**config.mk**
```make
export PLATFORM = ihp-sg13g2
export DESIGN_NAME = load_store_unit
export DESIGN_NICKNAME = d
export VERILOG_FILES = /design/src/rtl/load_store_unit.sv
export SDC_FILE = /design/constraint.sdc
export NUM_CORES = 1
export LEC_CHECK = 0
export BUFFER_PORTS_ARGS = -buffer_cell sg13g2_buf_2
export CORE_ASPECT_RATIO = 2
export CORE_MARGIN = 25
export CORE_UTILIZATION = 43
export DETAILED_ROUTE_END_ITERATION = 8
export GPL_ROUTABILITY_DRIVEN = 1
export PLACE_DENSITY = 0.78
export SETUP_SLACK_MARGIN = 0.3
export SYNTH_ARGS = -nofsm -noshare
export SYNTH_HDL_FRONTEND = slang
export SYNTH_SLANG_ARGS = --single-unit
```
**constraint.sdc**
```tcl
create_clock -name clk -period 1 [get_ports clk]
set_clock_uncertainty 0.15 [all_clocks]
set_input_delay 0 -clock clk [delete_from_list [all_inputs] [get_ports clk]]
set_output_delay 0 -clock clk [all_outputs]
set_load 0.1 [all_outputs]
```
**src/rtl/load_store_unit.sv**
```systemverilog
// rtl/load_store_unit.sv - OTTER data-memory initiator: one request at a time, funct3 decode,
// byte-enabled memory port held stable through the read latency, valid/ready response.
module load_store_unit #(
   parameter int BUS_WIDTH    = 32,
   parameter int READ_LATENCY = 1
) (
   input  logic                 clk,
   input  logic                 rst_n,
   input  logic                 req_valid,
   output logic                 req_ready,
   input  logic                 req_we,
   input  logic [BUS_WIDTH-1:0] req_addr,
   input  logic [BUS_WIDTH-1:0] req_wdata,
   input  logic [2:0]           req_funct3,
   output logic                 rsp_valid,
   input  logic                 rsp_ready,
   output logic [BUS_WIDTH-1:0] rsp_rdata,
   output logic [1:0]           rsp_fault,
   output logic                 mem_we,
   output logic [BUS_WIDTH-1:0] mem_addr,
   output logic [BUS_WIDTH-1:0] mem_data,
   output logic [1:0]           mem_size,
   output logic                 mem_sign,
   input  logic [BUS_WIDTH-1:0] mem_out,
   input  logic                 mem_error
);

   localparam int CW = (READ_LATENCY < 2) ? 1 : $clog2(READ_LATENCY + 1);
   localparam logic [CW-1:0] LAT     = CW'(READ_LATENCY);
   localparam logic [CW-1:0] CNT_ONE = CW'(1);

   localparam logic [1:0] FAULT_OK      = 2'b00;
   localparam logic [1:0] FAULT_MEM     = 2'b01;
   localparam logic [1:0] FAULT_ILLEGAL = 2'b10;

   typedef enum logic [2:0] {
      S_IDLE,
      S_DECODE,
      S_ISSUE,
      S_WAIT,
      S_RESP
   } state_t;

   state_t state, state_next;

   logic                 we_q;
   logic [BUS_WIDTH-1:0] addr_q;
   logic [BUS_WIDTH-1:0] wdata_q;
   logic [2:0]           funct3_q;
   logic [CW-1:0]        wait_cnt;
   logic [BUS_WIDTH-1:0] rdata_q;
   logic [1:0]           fault_q;
   logic                 illegal;

   // Reserved size 11, unsigned word load (110/111) and any unsigned store have no meaning.
   assign illegal = (funct3_q[1:0] == 2'b11) || (funct3_q == 3'b110) ||
                    (we_q && funct3_q[2]);

   always_ff @(posedge clk or negedge rst_n) begin
      if (!rst_n) begin
         state <= S_IDLE;
      end else begin
         state <= state_next;
      end
   end

   always_comb begin
      state_next = state;
      case (state)
         S_IDLE:   if (req_valid) state_next = S_DECODE;
         S_DECODE: state_next = illegal ? S_RESP : S_ISSUE;
         S_ISSUE:  state_next = (mem_error || we_q) ? S_RESP : S_WAIT;
         S_WAIT:   if (wait_cnt == CNT_ONE) state_next = S_RESP;
         S_RESP:   if (rsp_ready) state_next = S_IDLE;
         default:  state_next = S_IDLE;
      endcase
   end

   // A faulting access never writes: the strobe is gated by the memory's own error flag.
   always_comb begin
      req_ready = 1'b0;
      rsp_valid = 1'b0;
      mem_we    = 1'b0;
      case (state)
         S_IDLE:  req_ready = 1'b1;
         S_ISSUE: mem_we    = we_q && !mem_error;
         S_RESP:  rsp_valid = 1'b1;
         default: ;
      endcase
   end

   always_ff @(posedge clk or negedge rst_n) begin
      if (!rst_n) begin
         we_q     <= 1'b0;
         addr_q   <= '0;
         wdata_q  <= '0;
         funct3_q <= 3'b000;
         wait_cnt <= '0;
         rdata_q  <= '0;
         fault_q  <= FAULT_OK;
      end else begin
         case (state)
            S_IDLE: begin
               if (req_valid) begin
                  we_q     <= req_we;
                  addr_q   <= req_addr;
                  wdata_q  <= req_wdata;
                  funct3_q <= req_funct3;
               end
            end
            S_DECODE: begin
               if (illegal) begin
                  fault_q <= FAULT_ILLEGAL;
                  rdata_q <= '0;
               end
            end
            S_ISSUE: begin
               if (mem_error) begin
                  fault_q <= FAULT_MEM;
                  rdata_q <= '0;
               end else if (we_q) begin
                  fault_q <= FAULT_OK;
                  rdata_q <= '0;
               end else begin
                  wait_cnt <= LAT;
               end
            end
            S_WAIT: begin
               wait_cnt <= wait_cnt - CNT_ONE;
               if (wait_cnt == CNT_ONE) begin
                  rdata_q <= mem_out;
                  fault_q <= FAULT_OK;
               end
            end
            default: ;
         endcase
      end
   end

   assign mem_addr  = addr_q;
   assign mem_data  = wdata_q;
   assign mem_size  = funct3_q[1:0];
   assign mem_sign  = funct3_q[2];
   assign rsp_rdata = rdata_q;
   assign rsp_fault = fault_q;

endmodule
```
==> reports/summary.txt, run 1 <==
Final HPWL DP - 16720 µm
register area share after synthesis - 0.6689
I/O pin total - 209
Fail Step - global routing
Starting Density - 0.4433
post-GRT worst EP - rsp_rdata[0]$_DFFE_PN0P_/D
Clock Tree Root - buf_8
I/O Buffers - 208
Synth Net Count - 431
Final GP Congestion - 0.5954
Post-Synthesis Cell Area - 0.007764 mm²
htree depth - 4
TritonCTS buffer count - 17
cells after synthesis - 326
worst endpoint type - register data pin
CTS max path bufs - 2
Mean Syn Cell Area - 23.82 µm²
dpl ws - -132.5 ps
outcome - did not finish
CTS Sinks - 106
chip height - 240.0 µm
register bit total from synthesis - 106
total of warnings raised by yosys - 1
post-synthesis cell type count - 23
Err - [ERROR DPL-0038] Utilization greater than 100%, impossible to legalize
Die Span X - 145.0 µm
Rows - 49
largest net degree at the start of global routing - 17
==> kinds of logic after synthesis <==
family,share of synthesized area
muxes,0.1589
DFF,0.6689
and+or+nand+nor,0.05609
buffers and inverters,0.05819
AOI/OAI and AO/OA,0.05795
==> timing repair <==
action | in CTS
hold endpoints to repair | 121
resized for setup | 394
pin swaps | 4
endpoints found under the setup margin | 210
hold buffers | 104
setup buffers | 66
==> Yosys cell counts, drive strengths merged <==
master,number,area share
dfrbpq,106,0.67
mux2,68,0.16
o21ai,37,0.043
inv,36,0.025
nand2,35,0.033
buf,17,0.033
a21oi,5,0.0065
nor3,4,0.0056
a21o,3,0.0049
nor2b,3,0.0040
and2,2,0.0023
and3,2,0.0033
nand3b,2,0.0033
nor2,2,0.0019
a221oi,1,0.0019
a22oi,1,0.0014
nor4,1,0.0014
or2,1,0.0012
==> through the flow <==
stage,instances,area [µm²],util
floorplan,326,7953,-
global placement,595,10440,0.5963
detailed placement,596,10450,0.5967
CTS,797,16770,0.9575
==> run 2: changes to the inputs <==
--- a/config.mk
+++ b/config.mk
@@ -6,13 +6,11 @@
 export NUM_CORES = 1
 export LEC_CHECK = 0
 export BUFFER_PORTS_ARGS = -buffer_cell sg13g2_buf_2
-export CORE_ASPECT_RATIO = 2
 export CORE_MARGIN = 25
-export CORE_UTILIZATION = 43
+export CORE_UTILIZATION = 40
 export DETAILED_ROUTE_END_ITERATION = 8
 export GPL_ROUTABILITY_DRIVEN = 1
-export PLACE_DENSITY = 0.78
-export SETUP_SLACK_MARGIN = 0.3
+export PLACE_DENSITY_LB_ADDON = 0.15
 export SYNTH_ARGS = -nofsm -noshare
 export SYNTH_HDL_FRONTEND = slang
 export SYNTH_SLANG_ARGS = --single-unit
==> constraint.sdc (replaced) <==
create_clock -name clk -period 1.3 [get_ports clk]
set_clock_uncertainty 0.15 [all_clocks]
set_input_delay 0 -clock clk [delete_from_list [all_inputs] [get_ports clk]]
set_output_delay 0 -clock clk [all_outputs]
set_load 0.1 [all_outputs]
==> run 2 against run 1 <==
Effect of this change: the flow now finishes, with violations (fanout limit); synthesized cell count did not move; area after synthesis is the same.
==> reports/summary.txt, run 2 <==
TritonCTS buffer count - 17 (unchanged)
initial antenna violation count - 0
commonest non-fill, non-tap cell in the layout - buf_2
Clock Tree Root - buf_8
WP data arrival - 1210 ps
Iter 0 DRT Violations - 157
Critical path origin - state[1]
register bit total from synthesis - 106 (unchanged)
Critical Path Slowest Stage Cell - and3_2
most frequent cell after synthesis - dfrbpq_1
Synth Net Count - 431 (unchanged)
vias in the first global route - 4006
CP cell instances - nor2b_1, and3_2, buf_1, nand2_1, o21ai_1
# fillers - 857
PD cells - 1547 mW/mm²
Max Cap Violations - 0
area grow syn2layout - 60.04%
Starting Density - 0.4113 (-0.03200)
Final nets - 793
Post-Synthesis Cell Area - 0.007764 mm² (unchanged)
Reg clk slew, reported paths - 30 ps
outcome - finished, violations left
Top FF cell, synth - dfrbpq_1
core box area - 0.01888 mm²
cells after synthesis - 326 (unchanged)
Metal4 Usage GRT - 0
Vias - 3558
Worst R2R Start - state[1]
First-pass DRT Iterations - 4
hold depth - 4
Final setup viols - 0
CP Max Fanout - 8
Hold Vio Cnt, Final - 0
CP max stage delay - 240 ps
n_taps - 0
WP data required - 1310 ps
hold_ws - 95.86 ps
chip height - 189.3 µm (-21%)
fin crit share - 0.9281
Die Span X - 189.3 µm (+31%)
failing checks - fanout limit
P_leak - 0.5290 µW
CTS tree - built
post-synthesis cell type count - 23 (unchanged)
total of warnings raised by yosys - 1 (unchanged)
Tot Pwr - 19220 µW
pins over their fanout limit - 1
Synth area leader - dfrbpq_1
Mean Syn Cell Area - 23.82 µm² (unchanged)
overall routing resource usage - 0.07452
worst-margin pin slew - 236.1 ps
Final ANT Viol Nets - 0
fmax - 828.8 MHz
Slew headroom - 0.9058
worst r2r dst - rsp_rdata[27]
Rows - 36 (-27%)
Final Max Slew Viols - 0
Final GP Congestion - 0.5844 (-1.8%)
worst reg-to-reg path cell count - 5
CTS Sinks - 106 (unchanged)
most used routing layer - Metal2
register area share after synthesis - 0.6689 (unchanged)
Synth top area share - 0.6689 (unchanged)
Final HPWL DP - 15580 µm (-6.9%)
commonest cells after routing, fill and taps aside - buf_2 (224), dlygate4sd3_1 (104), dfrbpq_1 (102)
share of layout cells above drive strength 1 - 0.3695
Die Area - 0.03584 mm²
critical path launch point type - flop
wirelength, routed - 20250 µm
CTS max path bufs - 2 (unchanged)
CP Class - flop to flop
Metal2 Use GR - 0.1860
largest net degree at the start of global routing - 17
DRC Markers - 0
minimum clock period - 1207 ps
latest clock arrival within the worst-skew pair - 290 ps
Hold Crit Start - mem_out[19]
grt Metal3 use - 0.1193
Hold EP - rsp_rdata[19]
R2R setup slack - 90 ps
Vias/cell - 5.076
most frequent cells after synthesis - dfrbpq_1 (106), mux2_1 (68), o21ai_1 (37), inv_1 (36), nand2_1 (34)
htree depth - 4 (unchanged)
DR WL/cell - 28.89 µm
I/O Buffers - 208 (unchanged)
I/O pin total - 209 (unchanged)
grt ovf - 0
Diodes inserted - 0
global-route wire length before repair - 29680 µm
worst hold path class - input pin to flop
unrepaired setup endpoints after global routing - false
Worst VDD drop - 23.54 mV
Critical Path Sink Type - flop
top cells by area, synth - dfrbpq_1 (67%), mux2_1 (16%), o21ai_1 (4.3%)
-- run 2: cell counts after synthesis --
Identical to the previous run, type by type.
-- run 2: layout make-up --
type	instances	area, µm²	share of cell area
Clock buffer	26	814.7	0.06557
Sequential cell	106	5200	0.4185
Clock inverter	6	32.66	0.002629
Multi-Input combinational cell	167	2145	0.1726
Inverter	36	197.8	0.01592
Timing Repair Buffer	360	4035	0.3248
-- run 2: critical path: cells and delay by family, from the launching register on --
kind | cells | cell delay [ps]
buf+inv | 1 | 190
simple gates | 3 | 470
compound gates | 1 | 50
flops | 1 | 230
-- run 2: cells by family (layout without fill, tap and decap cells) --
kind of cell	Yosys count	after routing	synth area share
compound gates	47	47	0.05795
buf+inv	53	428	0.05819
flops	106	106	0.6689
mux	68	68	0.1589
simple gates	52	52	0.05609
-- run 2: worst max path at each step --
stage	endpoint	depth (start not counted)
floorplan	state[2]	3
global placement	rsp_rdata[23]	5
detailed placement	rsp_rdata[22]	5
CTS	mem_data[27]	5
global route	rsp_rdata[27]	6
finish	rsp_rdata[27]	5
-- run 2: per-stage QoR --
| step | area (µm²) | setup slack (ps) | utilization | instances | TNS (ps) |
|---|---|---|---|---|---|
| 6_report | 12430 | 93.49 | 0.6582 | 701 | 0 |
| 5_1_grt | 12430 | 20.19 | 0.6582 | 701 | 0 |
| 4_1_cts | 12410 | 13.81 | 0.6574 | 701 | 0 |
| 3_5_place_dp | 9818 | -16.45 | 0.5201 | 563 | -30.28 |
| 3_3_place_gp | 9818 | 36.16 | 0.5201 | 563 | 0 |
| 2_1_floorplan | 7795 | -48.90 | - | 326 | -48.90 |
-- run 2: layer usage --
| layer | part of all wire | vias up | wire length (µm) |
|---|---|---|---|
| Metal5 | 0 | - | 0 |
| Metal4 | 0.0043 | 0 | 88 |
| Metal3 | 0.45 | 19 | 9038 |
| Metal2 | 0.55 | 1627 | 11130 |
| Metal1 | - | 1912 | - |
-- run 2: report_power, final --
group          internal (µW)  total [µW]  switching [µW]
clock network           1930        2850             920
logic                   2300        9140            6840
registers               6670        7230             559
-- run 2: timing repair --
item | 4_1_cts | 5_1_grt
pin swaps | 1 | 1
setup endpoints to repair | 7 | 56
resized for setup | 3 | 8
setup buffers | 2 | 0
hold buffers | 104 | 0
endpoints found under the hold margin | 116 | 0
No activity file was read; power rests on OpenSTA's default activity.
